**config.mk**
```make
export PLATFORM = ihp-sg13g2
export DESIGN_NAME = fir_host_seq_flat
export DESIGN_NICKNAME = d
export VERILOG_FILES = /design/src/rtl/fir_host_pkg.sv /design/src/rtl/fir_host_if.sv /design/src/rtl/fir_host_rfifo.sv /design/src/rtl/fir_host_seq.sv /design/src/flat_wrapper.sv
export SDC_FILE = /design/constraint.sdc
export NUM_CORES = 1
export LEC_CHECK = 0
export ABC_AREA = 1
export BUFFER_PORTS_ARGS = -buffer_cell sg13g2_buf_2
export CELL_PAD_IN_SITES_DETAIL_PLACEMENT = 1
export CELL_PAD_IN_SITES_GLOBAL_PLACEMENT = 1
export CORE_MARGIN = 25
export CORE_UTILIZATION = 45
export CTS_BUF_LIST = sg13g2_buf_4 sg13g2_buf_8 sg13g2_buf_16
export DETAILED_ROUTE_END_ITERATION = 8
export GPL_ROUTABILITY_DRIVEN = 0
export PLACE_DENSITY = 0.84
export SKIP_LAST_GASP = 1
export SYNTH_ARGS = -nofsm -noshare
export SYNTH_HDL_FRONTEND = slang
export SYNTH_SLANG_ARGS = --single-unit
```
**constraint.sdc**
```tcl
create_clock -name clk -period 1.3 [get_ports clk]
set_input_delay 0.13 -clock clk [delete_from_list [all_inputs] [get_ports clk]]
set_output_delay 0.13 -clock clk [all_outputs]
set_load 0.02 [all_outputs]
```
**src/rtl/fir_host_pkg.sv**
```systemverilog
// -----------------------------------------------------------------------------
// fir_host_pkg
// Shared types and constants for the FIR host sequencer:
//   - state_e       : sequencer states (IDLE, LOAD_ACC, LOAD_HOLD, RUN)
//   - COEF_HOLD     : cycles cload is held high per coefficient write
//   - *_DEF         : default widths/sizes used by the modules and interface
//   - sat_inc16     : saturating 16-bit increment for the sample counter
// -----------------------------------------------------------------------------
package fir_host_pkg;

  typedef enum logic [1:0] {
    IDLE      = 2'd0,
    LOAD_ACC  = 2'd1,
    LOAD_HOLD = 2'd2,
    RUN       = 2'd3
  } state_e;

  localparam int COEF_HOLD = 2;

  localparam int NTAPS_DEF       = 64;
  localparam int AW_DEF          = 6;
  localparam int DW_DEF          = 16;
  localparam int OW_DEF          = 32;
  localparam int SAMPLE_DIV_DEF  = 200;
  localparam int RFIFO_DEPTH_DEF = 4;

  function automatic logic [15:0] sat_inc16(input logic [15:0] v);
    return (v == 16'hFFFF) ? v : v + 16'd1;
  endfunction

endpackage

```
**src/rtl/fir_host_if.sv**
```systemverilog
// -----------------------------------------------------------------------------
// fir_host_if
// Host-side stream bundle for the FIR sequencer:
//   s_valid/s_ready/s_data : upstream coefficient/sample word stream
//   r_valid/r_ready/r_data : result stream out of the result FIFO
// modport master : host/DMA side (drives s_valid, s_data, r_ready)
// modport slave  : sequencer side (drives s_ready, r_valid, r_data)
// -----------------------------------------------------------------------------
interface fir_host_if
  import fir_host_pkg::*;
#(
  parameter int DW = DW_DEF,
  parameter int OW = OW_DEF
);
  logic          s_valid;
  logic          s_ready;
  logic [DW-1:0] s_data;
  logic          r_valid;
  logic          r_ready;
  logic [OW-1:0] r_data;

  modport master (output s_valid, s_data, r_ready,
                  input  s_ready, r_valid, r_data);
  modport slave  (input  s_valid, s_data, r_ready,
                  output s_ready, r_valid, r_data);
endinterface

```
**src/rtl/fir_host_rfifo.sv**
```systemverilog
// -----------------------------------------------------------------------------
// fir_host_rfifo
// Synchronous result FIFO, OW wide, DEPTH entries (power of 2, >= 2).
// Ports: clk, rstn (async active-low), push/wdata, pop, rdata (head, 0 when
// empty), full, empty. A push while full succeeds only if a pop happens in the
// same cycle; otherwise the word is dropped. Pop while empty is ignored.
// -----------------------------------------------------------------------------
module fir_host_rfifo
  import fir_host_pkg::*;
#(
  parameter int OW    = OW_DEF,
  parameter int DEPTH = RFIFO_DEPTH_DEF
) (
  input  logic          clk,
  input  logic          rstn,
  input  logic          push,
  input  logic [OW-1:0] wdata,
  input  logic          pop,
  output logic [OW-1:0] rdata,
  output logic          full,
  output logic          empty
);
  localparam int PW = $clog2(DEPTH);

  // Pointers carry one extra wrap bit to tell full from empty.
  logic [PW:0]   wr_ptr_q, wr_ptr_d, rd_ptr_q, rd_ptr_d;
  logic [OW-1:0] mem [DEPTH];
  logic          wr_en, rd_en;

  assign empty = (wr_ptr_q == rd_ptr_q);
  assign full  = (wr_ptr_q[PW] != rd_ptr_q[PW]) &&
                 (wr_ptr_q[PW-1:0] == rd_ptr_q[PW-1:0]);
  assign rd_en = pop && !empty;
  // When full, the slot being written is the one being popped this cycle.
  assign wr_en = push && (!full || rd_en);
  assign rdata = empty ? '0 : mem[rd_ptr_q[PW-1:0]];

  always_comb begin
    wr_ptr_d = wr_ptr_q;
    rd_ptr_d = rd_ptr_q;
    if (wr_en) wr_ptr_d = wr_ptr_q + (PW+1)'(1);
    if (rd_en) rd_ptr_d = rd_ptr_q + (PW+1)'(1);
  end

  // NOTE: sequential state uses non-blocking assignments so every flop samples
  // pre-edge values regardless of block ordering.
  always_ff @(posedge clk or negedge rstn) begin
    if (!rstn) begin
      wr_ptr_q <= '0;
      rd_ptr_q <= '0;
    end else begin
      wr_ptr_q <= wr_ptr_d;
      rd_ptr_q <= rd_ptr_d;
    end
  end

  // NOTE: storage is deliberately not reset; rdata is forced to 0 while empty,
  // so stale contents are never visible and the array maps to plain RAM/flops.
  always_ff @(posedge clk) begin
    if (wr_en) mem[wr_ptr_q[PW-1:0]] <= wdata;
  end

endmodule

```
**src/rtl/fir_host_seq.sv**
```systemverilog
// -----------------------------------------------------------------------------
// fir_host_seq
// Host-side sequencer for the FIR core. Loads the first NTAPS stream words as
// coefficients (cload/caddr/cin, each held COEF_HOLD cycles), then paces the
// following words into the core as samples every SAMPLE_DIV cycles, and
// buffers core results in a small FIFO with ready/valid backpressure.
// Ports:
//   clk, rstn        : clock, asynchronous active-low reset
//   cfg_go, cfg_stop : start load (IDLE only) / abort load or end run
//   bus (slave)      : s_valid/s_ready/s_data in, r_valid/r_ready/r_data out
//   cload/caddr/cin  : coefficient write port to the core
//   start/din/valid_in : run enable and sample strobe to the core
//   dout/valid_out   : core result input
//   load_done        : high while running
//   underrun/overflow/sample_cnt : sticky status and sample count
// Macro FIR_HOST_STATUS_EN: when defined, the status outputs are implemented;
// when undefined they are tied to 0 and their logic is absent.
// -----------------------------------------------------------------------------
module fir_host_seq
  import fir_host_pkg::*;
#(
  parameter int NTAPS       = NTAPS_DEF,
  parameter int AW          = AW_DEF,
  parameter int DW          = DW_DEF,
  parameter int OW          = OW_DEF,
  parameter int SAMPLE_DIV  = SAMPLE_DIV_DEF,
  parameter int RFIFO_DEPTH = RFIFO_DEPTH_DEF
) (
  input  logic          clk,
  input  logic          rstn,
  input  logic          cfg_go,
  input  logic          cfg_stop,
  fir_host_if.slave     bus,
  output logic          cload,
  output logic [AW-1:0] caddr,
  output logic [DW-1:0] cin,
  output logic          start,
  output logic [DW-1:0] din,
  output logic          valid_in,
  input  logic [OW-1:0] dout,
  input  logic          valid_out,
  output logic          load_done,
  output logic          underrun,
  output logic          overflow,
  output logic [15:0]   sample_cnt
);
  localparam int DIVW = $clog2(SAMPLE_DIV);
  localparam int HW   = (COEF_HOLD > 1) ? $clog2(COEF_HOLD) : 1;

  state_e          state_q, state_d;
  logic            cload_q, cload_d;
  logic [AW-1:0]   caddr_q, caddr_d;
  logic [DW-1:0]   cin_q, cin_d;
  logic [DW-1:0]   din_q, din_d;
  logic            valid_in_q, valid_in_d;
  logic [DIVW-1:0] div_cnt_q, div_cnt_d;
  logic [HW-1:0]   hold_cnt_q, hold_cnt_d;
  logic            s_ready;
  logic            clr_status, smp_strobe, underrun_evt, ovf_evt;
  logic            fifo_full, fifo_empty, r_pop;

  // NOTE: every always_comb output gets a default first, so no path leaves a
  // signal unassigned and no latch is inferred.
  always_comb begin
    state_d      = state_q;
    cload_d      = cload_q;
    caddr_d      = caddr_q;
    cin_d        = cin_q;
    din_d        = din_q;
    valid_in_d   = 1'b0;
    div_cnt_d    = div_cnt_q;
    hold_cnt_d   = hold_cnt_q;
    s_ready      = 1'b0;
    clr_status   = 1'b0;
    smp_strobe   = 1'b0;
    underrun_evt = 1'b0;
    unique case (state_q)
      IDLE: begin
        cload_d   = 1'b0;
        caddr_d   = '0;
        cin_d     = '0;
        din_d     = '0;
        div_cnt_d = '0;
        if (cfg_go && !cfg_stop) begin
          state_d    = LOAD_ACC;
          clr_status = 1'b1;
        end
      end
      LOAD_ACC: begin
        s_ready = 1'b1;
        if (cfg_stop) begin
          state_d = IDLE;
          cload_d = 1'b0;
          caddr_d = '0;
        end else if (bus.s_valid) begin
          cin_d      = bus.s_data;
          cload_d    = 1'b1;
          hold_cnt_d = '0;
          state_d    = LOAD_HOLD;
        end
      end
      LOAD_HOLD: begin
        if (cfg_stop) begin
          state_d = IDLE;
          cload_d = 1'b0;
          caddr_d = '0;
        end else if (hold_cnt_q == HW'(COEF_HOLD - 1)) begin
          cload_d = 1'b0;
          caddr_d = caddr_q + AW'(1);   // wraps to 0 after the last tap
          if (caddr_q == AW'(NTAPS - 1)) begin
            state_d   = RUN;
            div_cnt_d = '0;
          end else begin
            state_d = LOAD_ACC;
          end
        end else begin
          hold_cnt_d = hold_cnt_q + HW'(1);
        end
      end
      RUN: begin
        s_ready   = (div_cnt_q == '0);
        div_cnt_d = (div_cnt_q == DIVW'(SAMPLE_DIV - 1)) ? '0 : div_cnt_q + DIVW'(1);
        if (div_cnt_q == '0) begin
          if (bus.s_valid) begin
            din_d      = bus.s_data;
            valid_in_d = 1'b1;
            smp_strobe = 1'b1;
          end else begin
            underrun_evt = 1'b1;
          end
        end
        // A word accepted in the stop cycle still produces its strobe.
        if (cfg_stop) state_d = IDLE;
      end
      default: state_d = IDLE;
    endcase
  end

  always_ff @(posedge clk or negedge rstn) begin
    if (!rstn) begin
      state_q    <= IDLE;
      cload_q    <= 1'b0;
      caddr_q    <= '0;
      cin_q      <= '0;
      din_q      <= '0;
      valid_in_q <= 1'b0;
      div_cnt_q  <= '0;
      hold_cnt_q <= '0;
    end else begin
      state_q    <= state_d;
      cload_q    <= cload_d;
      caddr_q    <= caddr_d;
      cin_q      <= cin_d;
      din_q      <= din_d;
      valid_in_q <= valid_in_d;
      div_cnt_q  <= div_cnt_d;
      hold_cnt_q <= hold_cnt_d;
    end
  end

  assign bus.s_ready = s_ready;
  assign cload       = cload_q;
  assign caddr       = caddr_q;
  assign cin         = cin_q;
  assign din         = din_q;
  assign valid_in    = valid_in_q;
  assign start       = (state_q == RUN);
  assign load_done   = (state_q == RUN);

  // Result path runs in every state, independent of the sequencer.
  assign bus.r_valid = !fifo_empty;
  assign r_pop       = !fifo_empty && bus.r_ready;
  assign ovf_evt     = valid_out && fifo_full && !r_pop;

  fir_host_rfifo #(.OW(OW), .DEPTH(RFIFO_DEPTH)) u_rfifo (
    .clk   (clk),
    .rstn  (rstn),
    .push  (valid_out),
    .wdata (dout),
    .pop   (r_pop),
    .rdata (bus.r_data),
    .full  (fifo_full),
    .empty (fifo_empty)
  );

`ifdef FIR_HOST_STATUS_EN
  logic        underrun_q, underrun_d;
  logic        overflow_q, overflow_d;
  logic [15:0] sample_cnt_q, sample_cnt_d;

  always_comb begin
    underrun_d   = underrun_q;
    overflow_d   = overflow_q;
    sample_cnt_d = sample_cnt_q;
    if (clr_status) begin
      underrun_d   = 1'b0;
      overflow_d   = 1'b0;
      sample_cnt_d = '0;
    end else begin
      if (underrun_evt) underrun_d   = 1'b1;
      if (ovf_evt)      overflow_d   = 1'b1;
      if (smp_strobe)   sample_cnt_d = sat_inc16(sample_cnt_q);
    end
  end

  always_ff @(posedge clk or negedge rstn) begin
    if (!rstn) begin
      underrun_q   <= 1'b0;
      overflow_q   <= 1'b0;
      sample_cnt_q <= '0;
    end else begin
      underrun_q   <= underrun_d;
      overflow_q   <= overflow_d;
      sample_cnt_q <= sample_cnt_d;
    end
  end

  assign underrun   = underrun_q;
  assign overflow   = overflow_q;
  assign sample_cnt = sample_cnt_q;
`else
  logic unused_status;
  assign unused_status = ^{clr_status, smp_strobe, underrun_evt, ovf_evt};
  assign underrun      = 1'b0;
  assign overflow      = 1'b0;
  assign sample_cnt    = '0;
`endif

endmodule

```
**src/flat_wrapper.sv**
```systemverilog
// flat-port wrapper written by rule: the top's interface ports become plain ports
module fir_host_seq_flat import fir_host_pkg::*;
#(
  parameter int NTAPS       = NTAPS_DEF,
  parameter int AW          = AW_DEF,
  parameter int DW          = DW_DEF,
  parameter int OW          = OW_DEF,
  parameter int SAMPLE_DIV  = SAMPLE_DIV_DEF,
  parameter int RFIFO_DEPTH = RFIFO_DEPTH_DEF
)
  (clk, rstn, cfg_go, cfg_stop, cload, caddr, cin, start, din, valid_in, dout, valid_out, load_done, underrun, overflow, sample_cnt, bus_s_valid, bus_s_data, bus_r_ready, bus_s_ready, bus_r_valid, bus_r_data);
  fir_host_if #(.DW(DW), .OW(OW)) bus_i ();
  input  logic clk;
  input  logic rstn;
  input  logic cfg_go;
  input  logic cfg_stop;
  output logic cload;
  output logic [AW-1:0] caddr;
  output logic [DW-1:0] cin;
  output logic start;
  output logic [DW-1:0] din;
  output logic valid_in;
  input  logic [OW-1:0] dout;
  input  logic valid_out;
  output logic load_done;
  output logic underrun;
  output logic overflow;
  output logic [15:0] sample_cnt;
  input wire logic [$bits(bus_i.s_valid)-1:0] bus_s_valid;
  input wire logic [$bits(bus_i.s_data)-1:0] bus_s_data;
  input wire logic [$bits(bus_i.r_ready)-1:0] bus_r_ready;
  output wire logic [$bits(bus_i.s_ready)-1:0] bus_s_ready;
  output wire logic [$bits(bus_i.r_valid)-1:0] bus_r_valid;
  output wire logic [$bits(bus_i.r_data)-1:0] bus_r_data;
  assign bus_i.s_valid = bus_s_valid;
  assign bus_i.s_data = bus_s_data;
  assign bus_i.r_ready = bus_r_ready;
  assign bus_s_ready = bus_i.s_ready;
  assign bus_r_valid = bus_i.r_valid;
  assign bus_r_data = bus_i.r_data;
  fir_host_seq #(.NTAPS(NTAPS), .AW(AW), .DW(DW), .OW(OW), .SAMPLE_DIV(SAMPLE_DIV), .RFIFO_DEPTH(RFIFO_DEPTH)) u_core (.clk(clk), .rstn(rstn), .cfg_go(cfg_go), .cfg_stop(cfg_stop), .bus(bus_i), .cload(cload), .caddr(caddr), .cin(cin), .start(start), .din(din), .valid_in(valid_in), .dout(dout), .valid_out(valid_out), .load_done(load_done), .underrun(underrun), .overflow(overflow), .sample_cnt(sample_cnt));
endmodule
```
Yosys cells after proc, flatten, opt, wreduce, memory -nomap -nowiden
Memory sizes are Yosys's and may differ from the RTL's.
Cells that the tools add are included.

storage, ports and cells
  bits of input ports = 55
  logic and storage cells = 98
  RAM bits = 128
  memories kept = 1
  register bits after elaboration = 57
  output and inout port bits = 94

memories
  memory              words  bits a word  rd ports  clocked after Yosys merged registers in  write ports  RTL line              text
  u_core.u_rfifo.mem  4      32           1         0                                        1            fir_host_rfifo.sv:27  logic [OW-1:0] mem [DEPTH];

cells by class
  equal/unequal tests = 20
  reductions and logical operators = 23
  muxes and demuxes = 39
  $add $sub $neg = 5

operator list
  kind                 count
  $pmux 16 s2          2
  $mux 16              3
  $mux 32              1
  $mux 8               4
  $pmux 8 s3           1
  $mux 6               3
  $pmux 6 s3           1
  $mux 2               7
  $mux 1               13
  $reduce_and 3->1     4
  $reduce_and 4->1     3
  $ne 2x1->1 const B   5
  $ne 2x2->1 const B   5
  $add 8x1->8 const B  1
  $eq 8x8->1 const B   1
  $logic_not 8->1      1
  $pmux 2 s4           1
  $add 3x1->3 const B  2
  $add 6x1->6 const B  1
  $eq 6x6->1 const B   1
  $reduce_bool 2->1    3
  $reduce_bool 3->1    2
  $logic_and 1x1->1    5
  $eq 2x2->1 const B   2
  other kinds (12)     15

Longest topological paths before layout
Gate-level depths: netlist of the first run.

  word-level depth = 8
  mapped depth = 11
  depth with buffers taken out = 8

Cells and area by module
A second synthesis of the first run with hierarchy kept.

unflattened totals
  cells, all modules = 1,102
  area total of the unflattened synthesis = 18,392.6 um2

by module, submodules not included
  module          seq. area each (um2)  instances  cells an instance  area an instance (um2)
  fir_host_rfifo  6,564.5               1          801                13,836.6
  fir_host_seq    2,498.4               1          301                4,556.0

Worst setup path before layout of the first run
No wires, ideal clock.

  path type = flip-flop to flip-flop
  start = register u_core.u_rfifo.rd_ptr_q[0]
  end = memory u_core.u_rfifo.mem[0][0] in the netlist's numbering
  clock period less this slack = 1.013 ns
  setup slack = 0.287 ns
  setup time = 0.118 ns
  stages on the path, launching flop included = 10
  arrival time = 0.894 ns
  buffers on the path = 2
  data required time = 1.182 ns
  path through = dfrbpq_1 buf_8 xnor2_1 nand2_2 nor2_2 nor3_2 nand2_2 buf_8 nand2_2 nand2_2

on the way
  longest elaborated chain between the ends = 8
  elaborated cells between the ends (all ways) = 11
  classes of those cells = eq/ne (2); mux (2); reduce/logical (7)

ends and longest elaborated chain
  item                              RTL line                                   text
  start: declaration                fir_host_rfifo.sv:26                       logic [PW:0] wr_ptr_q, wr_ptr_d, rd_ptr_q, rd_ptr_d;
  start signal: assignment          fir_host_rfifo.sv:53                       rd_ptr_q <= rd_ptr_d;
  $eq 3x3->1                        fir_host_rfifo.sv:30                       assign empty = (wr_ptr_q == rd_ptr_q);
  $logic_not 1->1                   fir_host_rfifo.sv:33, fir_host_seq.sv:172
  $logic_and 1x1->1                 fir_host_seq.sv:172                        assign r_pop = !fifo_empty && bus.r_ready;
  $logic_and 1x1->1                 fir_host_rfifo.sv:33                       assign rd_en = pop && !empty;
  $logic_or 1x1->1 (*)              fir_host_rfifo.sv:35                       assign wr_en = push && (!full || rd_en);
  $logic_and 1x1->1 (*)             fir_host_rfifo.sv:35
  $mux 1 (*)                        fir_host_rfifo.sv:60                       if (wr_en) mem[wr_ptr_q[PW-1:0]] <= wdata;
  $mux 1 (implied by the code) (*)  fir_host_rfifo.sv:60
  end: declaration                  fir_host_rfifo.sv:27

Every way passes the cells marked *; elsewhere a longest branch is shown, timed or not.

Final worst setup path of the first run
  start = register u_core.u_rfifo.rd_ptr_q[0]
  end = output bus_r_data[31]

on the way
  longest elaborated chain between the ends = 2
  elaborated cells between the ends (all ways) = 3
  classes of those cells = eq/ne (1); mux (1); memory (1)

ends and longest elaborated chain
  item                                        RTL line              text
  $mem_v2 4x32 or $eq 3x3->1 (tied branches)  n/a
  $mux 32 (*)                                 fir_host_rfifo.sv:36  assign rdata = empty ? '0 : mem[rd_ptr_q[PW-1:0]];
  end: declaration                            flat_wrapper.sv:34    output wire logic [$bits(bus_i.r_data)-1:0] bus_r_data;

Marked as above.

==> results of run 1 <==
## per-layer routing
metal   track usage [%]  part of all wire [%]  vias up
Metal5                0                 0.087        -
Metal4            0.680                   6.9        6
Metal3             13.6                    36      414
Metal2             27.1                    57     4580
Metal1                -                     -     4272
## cell families after synthesis
group | after synthesis
xor+xnor | 8
flops | 185
other cells | 2
buf+inv | 195
compound gates | 195
simple gates | 452
## worst max-delay path, cell delays in order, from the launching register on
cell	delay, ns
dfrbpq_2	0.23
buf_8	0.10
buf_16	0.08
buf_16	0.07
o21ai_1	0.12
a21oi_1	0.07
a221oi_1	0.16
nor2_2	0.12
buf_8	0.11
## state kept, by name, indices dropped and copies added (netlist names)
signal                   flops
u_core.div_cnt_q             8
u_core.state_q               2
u_core.caddr                 6
u_core.u_rfifo.rd_ptr_q      3
u_core.cin                  16
u_core.u_rfifo.mem         128
u_core.valid_in              1
u_core.din                  16
u_core.u_rfifo.wr_ptr_q      3
u_core.cload                 1
u_core.hold_cnt_q            1
## layout make-up
type | count | share of cell area [%]
clock buffers | 49 | 6.18
inverters | 114 | 2.71
repair buffers | 342 | 23.0
multi-input cells | 655 | 26.3
tie cells | 146 | 4.35
flip-flops and latches | 185 | 37.3
clock inverters | 7 | 0.157
## what timing repair did
| action | 4_1_cts | 5_1_grt |
|---|---|---|
| pin swaps | 19 | 51 |
| hold buffers | 49 | 0 |
| gates resized for setup | 136 | 187 |
| endpoints found under the setup margin | 69 | 150 |
| setup buffers | 12 | 41 |
| gates cloned | 0 | 0 |
| endpoints found under the hold margin | 160 | 0 |
## per-stage QoR
| stage | hold slack, ns | std cells |
|---|---|---|
| after CTS | 0.0139 | 1458 |
| after global placement | 0.277 | 1341 |
| final | 0.0281 | 1498 |
| after floorplan | 0.227 | 1181 |
| after global routing | 0.0266 | 1498 |
| after detailed placement | 0.281 | 1341 |
## cells in the final DEF (no fill, tap or decap)
master,n
a221oi_1,32
dfrbpq_2,2
nand2b_1,2
nand3b_1,1
inv_8,1
inv_4,3
dlygate4sd3_1,49
nor2_2,50
buf_2,122
nor3_1,1
a21o_1,1
nor2_1,42
buf_16,46
inv_2,6
buf_4,10
a22oi_1,2
tiehi,128
nor2b_1,1
nor3_2,5
nand3_1,90
nand2_1,99
nand2_2,157
dfrbpq_1,183
a21oi_1,64
xnor2_1,5
tielo,18
a21oi_2,12
buf_1,55
o21ai_1,84
xor2_1,3
buf_8,109
nand4_1,4
inv_1,111
## power breakdown
part / internal (mW) / total [mW] / switching (mW)
Clock: 3.67 / 5.68 / 2.01
Combinational: 6.68 / 13.7 / 7.04
Sequential: 10.9 / 11.9 / 1.03
Total: 21.2 / 31.3 / 10.1
## worst paths after layout
path / endpoint / slack (ns)
max in group asynchronous: u_core.u_rfifo.rd_ptr_q[0]$_DFFE_PN0P_ / 0.42
worst min-delay path: u_core.cload$_DFFE_PN0P_ / 0.03
worst max register to register: u_core.u_rfifo.mem[0][13]$_DFFE_PP_ / -0.24
worst max-delay path: bus_r_data[31] / -0.28
min in group asynchronous: u_core.cin[1]$_DFFE_PN0P_ / 0.35
worst min register to register: u_core.din[7]$_DFFE_PN0P_ / 0.29
==> impl_metrics.ini, run 1 <==
[run_status]
status = complete, but fails checks
violations = fanout limit, setup timing

[grt]
grt_max_degree = 17
overflow = 0
track_usage_pct = 9.98
grt_antenna_before_repair = 0
grt_pass1_wl_um = 67600
grt_pass1_vias = 8955

[power]
p_total_mw = 31.3
powerDensity_nw_per_um2 = 1290
irDropWorstVdd_mv = 32.1
total_leakage_power_nw = 819

[clocking]
cts_root_buf = buf_8
h-tree-depth = 5
numCtsBuffers = 49
path_clk_slew_ns = 0.03
cts_tree = built
clock_path_buffers = 3
clk_latency_ns = 0.38
cts_num_sinks = 185

[layout]
layout-drive-gt1-share_pct = 34.9
stdcell_area_sq_um = 24300
syn_to_final_growth_pct = 45.0
regArea_sq_um = 9070
diodes = 0
multi_input_area_sq_um = 6400
fin_nets = 1548
fill_cells = 2239
post-route-util_pct = 66.9

[floorplan]
core_area_sq_um = 36400
die_area_sq_um = 59100
rows = 50
io_pins = 149
die_h_um = 243
die_x_um = 243
initial_core_util_pct = 46.1
num_tap_cells = 0

[synth]
ys_seq_elements = 185
yosysTopAreaCell = dfrbpq_1
ys_warn_count = 1
synth_most_common_cell = dfrbpq_1
yosys-top-cells-count = dfrbpq_1, nand2_1, nand2_2
synth_top_area_share_pct = 54.0
synth_area_sq_um = 16800
synth_cell_types = 28
yosysSeqAreaShare_pct = 54.0
avgSynthCellArea_sq_um = 16.2
synthXorXnorAreaFrac_pct = 0.692
muxShareOfSynthArea_pct = 0
synth_compound_area_share_pct = 11.6
synth_top_flop_cell = dfrbpq_1
syn_inst = 1037
synth.area.top_cells = dfrbpq_1, nand2_2, nand2_1
synth_comb_area_leader = simple AND/OR/NAND/NOR gates
synth-simple-area-share_pct = 23.8

[worst_setup_path]
crit_path_end_kind = output port
cp.required_ns = 1.17
arrival_ns = 1.45
r2r-start = u_core.u_rfifo.rd_ptr_q[0]$_DFFE_PN0P_
path_class = register to output port
start_kind = register
worst_r2r_path_depth = 13
setup.worst_path.start = u_core.u_rfifo.rd_ptr_q[0]$_DFFE_PN0P_
crit_path_max_fanout = 7

[timing]
drv_fanout = 1
worst_clock_skew_ns = 0.00885
timing.setup.tns_ns = -23.10
fin_ws_ns = -0.281
final_hold_viol_count = 0
period_minus_slack_ns = 1.58
worstMarginPinSlew_ns = 0.275
rsz0062_at_grt = true
slew_headroom_pct = 89.0
fmax_mhz = 632
fin_crit_sh_pct = 122
slew_viol_final = 0
setup-violations-final = 166

[place]
placed_cell_area_sq_um = 19000
hpwl_um = 29200
pre_cts_ws_ns = -0.0262
port_buffers = 130

[worst_hold_path]
hold_depth = 5
holdCritPathClass = input pin to register
hold_start = bus_s_valid

[routing]
drcViolationCount = 0
wl_metal3_um = 19400
antenna_left = 0
routedWlPerCell_um = 36.0
drt-initial-drc-count = 825
wl_metal2_um = 30800
wirelength_um = 53900
num_vias = 9272
dr.pass1.iters = 5
routed_via_density = 6.19
dr_wl_metal4_um = 3700

[run]
maxCapViolCount = 0
Power figures use the tool's default switching activity.
==> inputs of run 2 (changes only) <==
--- a/config.mk
+++ b/config.mk
@@ -6,7 +6,7 @@
 export NUM_CORES = 1
 export LEC_CHECK = 0
 export ABC_AREA = 1
-export BUFFER_PORTS_ARGS = -buffer_cell sg13g2_buf_2
+export BUFFER_PORTS_ARGS = -buffer_cell sg13g2_buf_4
 export CELL_PAD_IN_SITES_DETAIL_PLACEMENT = 1
 export CELL_PAD_IN_SITES_GLOBAL_PLACEMENT = 1
 export CORE_MARGIN = 25
==> constraint.sdc (replaced) <==
create_clock -name clk -period 2.02 [get_ports clk]
set_input_delay 0.202 -clock clk [delete_from_list [all_inputs] [get_ports clk]]
set_output_delay 0.202 -clock clk [all_outputs]
set_load 0.02 [all_outputs]
==> impl_metrics.ini, run 2 (synthesis results as in run 1) <==
[routing]
routed_via_density = 5.52
drcViolationCount = 0
routedWlPerCell_um = 26.9
drt-initial-drc-count = 305
antenna_left = 0
num_vias = 7842
dr.pass1.iters = 5
wirelength_um = 38200

[power]
combPwrFrac_pct = 33.1
p_seq_share_pct = 45.7
irDropWorstVdd_mv = 8.90
total_leakage_power_nw = 933
powerDensity_nw_per_um2 = 768
switching_share_pct = 30.4
internal_power_mw = 11.5
clkPwrFrac_pct = 21.3
power_switching_mw = 5.03

[floorplan]
die_x_um = 243
io_pins = 149
num_tap_cells = 0
die_area_sq_um = 59100
rows = 50
die_h_um = 243
initial_core_util_pct = 46.1
core_area_sq_um = 36400

[worst_setup_path]
cp.required_ns = 1.82
r2r-start = u_core.u_rfifo.wr_ptr_q[1]$_DFFE_PN0P_
setup.worst_path.start = u_core.u_rfifo.rd_ptr_q[0]$_DFFE_PN0P_
crit_chain = buf_4, buf_1, buf_2, buf_2, o21ai_1, a21oi_1, a221oi_1, nor2_1, buf_4
arrival_ns = 1.69
crit_path_max_fanout = 7
start_kind = register
crit_slowest_cell = dfrbpq_1
cpLargestDelayFamily = buffers and inverters
critPathMaxStageDelay_ns = 0.26
crit_path_end_kind = output port
crit_buf_inv = 5
path_class = register to output port

[layout]
fill_cells = 2409
fin_nets = 1470
syn_to_final_growth_pct = 28.4
stdcell_count = 1420
mostFrequentLayoutCells = dfrbpq_1, buf_4, nand2_1
final_common_cell = dfrbpq_1
layout-drive-gt1-share_pct = 23.3
largest_register_ffs = 128
stdcell_area_sq_um = 21600
diodes = 0
post-route-util_pct = 59.3

[grt]
grt_pass1_wl_um = 58700
grt_max_degree = 17
grt_antenna_before_repair = 0
overflow = 0
track_usage_pct = 8.53
grt_pass1_vias = 8365

[timing]
slew_headroom_pct = 88.2
worstMarginPinSlew_ns = 0.296
fmax_mhz = 527
worst_clock_skew_ns = 0.00492
rsz0062_at_grt = true
timing.setup.tns_ns = 0
drv_fanout = 1
slew_viol_final = 0
holdWs_ns = 0.0200
final_hold_viol_count = 0
setup-violations-final = 0
fin_crit_sh_pct = 93.9
period_minus_slack_ns = 1.90

[clocking]
clk_latency_ns = 0.37
clock_path_buffers = 3
cts_num_sinks = 185
cts_root_buf = buf_8
path_clk_slew_ns = 0.03
h-tree-depth = 5
numCtsBuffers = 49
cts_setup_buffers = 0
cts_tree = built

[place]
placed_cell_area_sq_um = 19400
dp_cells = 1329
port_buffers = 130
hpwl_um = 28900

[worst_hold_path]
hold_start = dout[1]
holdCritPathClass = input pin to register

[run_status]
status = complete, but fails checks
violations = fanout limit

[run]
maxCapViolCount = 0
-- run 2: metrics by stage --
| stage | total power [mW] | setup WS [ns] |
|---|---|---|
| finish | 16.6 | 0.124 |
| global route | 17.5 | -0.0376 |
| CTS | 16.6 | 0.00813 |
| detailed placement | 13.0 | 0.370 |
| global placement | 12.8 | 0.458 |
| floorplan | 10.9 | 0.980 |
-- run 2: area by class of cell --
type	count	area, sq um	share of cell area, %
tie cells	146	1060	4.91
clock buffers	49	1500	6.98
repair buffers	264	3200	14.8
inverters	114	633	2.94
clock inverters	7	38.1	0.177
flip-flops and latches	185	9060	42.0
multi-input cells	655	6070	28.1
-- run 2: final timing paths --
path,end,slack (ns),cells past startpoint
max reg2reg,u_core.u_rfifo.mem[2][28]$_DFFE_PP_,0.44,8
max,bus_r_data[19],0.12,9
min in group asynchronous,u_core.cin[1]$_DFFE_PN0P_,0.41,2
min reg2reg,u_core.u_rfifo.mem[2][6]$_DFFE_PP_,0.29,2
min,u_core.u_rfifo.mem[3][1]$_DFFE_PP_,0.02,3
max in group asynchronous,u_core.u_rfifo.rd_ptr_q[2]$_DFFE_PN0P_,0.99,5
-- run 2: routing by layer --
metal / track usage (%) / routed length (um)
Metal2: 22.3 / 22000
Metal3: 12.8 / 15500
Metal4: 0.0592 / 597
Metal5: 0 / 4
-- run 2: repair_timing --
item / in CTS / in global routing
endpoints found under the setup margin: 1 / 19
hold endpoints to repair: 42 / 5
pin swaps: 0 / 0
resized for setup: 1 / 7
hold buffers: 30 / 5
-- run 2: tightest hold or removal path: cells and delay by family --
kind	cells	cell delay, ns
buf+inv	1	0.07
compound gates	1	0.05
simple gates	1	0.04
-- run 2: power by group through the flow --
stage	Combinational [mW]	Clock (mW)	Sequential [mW]
after floorplan	3.35	0	7.53
after global placement	5.23	0	7.57
after detailed placement	5.42	0	7.61
after CTS	5.51	3.56	7.57
after global routing	6.05	3.73	7.68
final	5.48	3.52	7.57
==> inputs of run 3 (changes only) <==
--- a/config.mk
+++ b/config.mk
@@ -14,6 +14,7 @@
 export CTS_BUF_LIST = sg13g2_buf_4 sg13g2_buf_8 sg13g2_buf_16
 export DETAILED_ROUTE_END_ITERATION = 8
 export GPL_ROUTABILITY_DRIVEN = 0
+export MAX_ROUTING_LAYER = Metal4
 export PLACE_DENSITY = 0.84
 export SKIP_LAST_GASP = 1
 export SYNTH_ARGS = -nofsm -noshare
==> impl_metrics.ini, run 3 (synthesis results as in run 1) <==
[worst_setup_path]
worst_r2r_path_depth = 8
r2r-start = u_core.u_rfifo.wr_ptr_q[1]$_DFFE_PN0P_
arrival_ns = 1.69
start_kind = register
crit_path_max_fanout = 7
crit_path_end_kind = output port
cp.required_ns = 1.82
r2r_end = u_core.u_rfifo.mem[2][28]$_DFFE_PP_
path_class = register to output port
ff2ff_setup_slack_ns = 0.45

[routing]
routed_via_density = 5.51
drcViolationCount = 0
wirelength_um = 38200
drt-initial-drc-count = 324
num_vias = 7825
antenna_left = 0
routedWlPerCell_um = 26.9
dr.pass1.iters = 4

[layout]
final_common_cell = dfrbpq_1
fin_nets = 1470
syn_to_final_growth_pct = 28.4
stdcell_area_sq_um = 21600
stdcell_count = 1420
layout-drive-gt1-share_pct = 23.3
mostFrequentLayoutCells = dfrbpq_1, buf_4, nand2_1
diodes = 0
largest_register_ffs = 128
post-route-util_pct = 59.3

[clocking]
cts_num_sinks = 185
path_clk_slew_ns = 0.03
cts_root_buf = buf_8
cts_tree = built
clk_latency_ns = 0.37
clock_path_buffers = 3
numCtsBuffers = 49
h-tree-depth = 5

[run_status]
violations = fanout limit
status = complete, but fails checks

[grt]
grt_max_degree = 17
track_usage_pct = 11.8
grt_antenna_before_repair = 0
overflow = 0
grt_pass1_vias = 8410
grt_pass1_wl_um = 58800

[timing]
fmax_mhz = 528
holdWs_ns = 0.0229
fin_ws_ns = 0.125
setup-violations-final = 0
slew_headroom_pct = 88.3
fin_crit_sh_pct = 93.8
rsz0062_at_grt = true
period_minus_slack_ns = 1.89
drv_fanout = 1
final_hold_viol_count = 0
worstMarginPinSlew_ns = 0.293
worst_clock_skew_ns = 0.00469
timing.setup.tns_ns = 0
slew_viol_final = 0

[power]
combPwrFrac_pct = 33.1
irDropWorstVdd_mv = 8.98
internal_power_mw = 11.5
power_switching_mw = 5.04
total_leakage_power_nw = 933
p_seq_share_pct = 45.7
switching_share_pct = 30.4
p_total_mw = 16.6
powerDensity_nw_per_um2 = 769
clkPwrFrac_pct = 21.2

[place]
port_buffers = 130
dp_cells = 1329
placed_cell_area_sq_um = 19400
pre_cts_ws_ns = 0.370
hpwl_um = 28900

[floorplan]
io_pins = 149
die_h_um = 243
die_area_sq_um = 59100
num_tap_cells = 0
rows = 50
die_x_um = 243
core_area_sq_um = 36400
initial_core_util_pct = 46.1

[worst_hold_path]
holdCritPathClass = input pin to register
min_to = u_core.u_rfifo.mem[3][21]$_DFFE_PP_
hold_start = dout[21]
hold_depth = 3

[run]
maxCapViolCount = 0
run 3: cell counts in the layout (fill, tap and decap cells not counted):
Identical to the previous run, type by type.
run 3: worst max path at each step:
stage | from | to | slack [ns] | cells past startpoint
finish | u_core.u_rfifo.rd_ptr_q[0]$_DFFE_PN0P_ | bus_r_data[19] | 0.13 | 9
global route | u_core.u_rfifo.rd_ptr_q[0]$_DFFE_PN0P_ | bus_r_data[19] | -0.04 | 9
CTS | u_core.u_rfifo.rd_ptr_q[0]$_DFFE_PN0P_ | bus_r_data[19] | 0.008 | 9
detailed placement | u_core.u_rfifo.rd_ptr_q[0]$_DFFE_PN0P_ | bus_r_data[19] | 0.37 | 9
global placement | u_core.u_rfifo.wr_ptr_q[1]$_DFFE_PN0P_ | bus_r_data[7] | 0.46 | 7
floorplan | u_core.u_rfifo.rd_ptr_q[0]$_DFFE_PN0P_ | bus_r_data[27] | 0.98 | 7
run 3: power groups by stage:
stage | clock network (mW) | logic, mW | registers (mW)
floorplan | 0 | 3.35 | 7.53
global placement | 0 | 5.23 | 7.57
detailed placement | 0 | 5.42 | 7.61
CTS | 3.56 | 5.51 | 7.57
global route | 3.72 | 6.05 | 7.68
finish | 3.52 | 5.48 | 7.57
run 3: area by class of cell:
class | count | area [sq um]
Tie cell | 146 | 1060
Clock inverter | 7 | 38.1
Timing Repair Buffer | 264 | 3200
Sequential cell | 185 | 9060
Multi-Input combinational cell | 655 | 6070
Inverter | 114 | 633
Clock buffer | 49 | 1500
Fill cell | 2409 | 14800
run 3: per-layer routing:
| layer | track usage [%] | vias up | wire length [um] |
|---|---|---|---|
| Metal4 | 0.0592 | 0 | 429 |
| Metal1 | - | 4112 | - |
| Metal5 | - | - | 0 |
| Metal2 | 22.3 | 3626 | 22300 |
| Metal3 | 12.7 | 87 | 15500 |
run 3: what timing repair did:
action / in CTS / in global routing
setup buffers: 0 / 0
cloned: 0 / 0
hold buffers: 30 / 5
hold endpoints to repair: 42 / 5
setup endpoints to repair: 1 / 19
resized for setup: 1 / 7
run 3: worst max-delay path, stage by stage, from the launching register on:
cell and delay [ns]:
dfrbpq_1 0.26, buf_4 0.16, buf_1 0.15, buf_2 0.16, buf_2 0.13, o21ai_1 0.09, a21oi_1 0.08, a221oi_1 0.05
nor2_1 0.11, buf_4 0.14
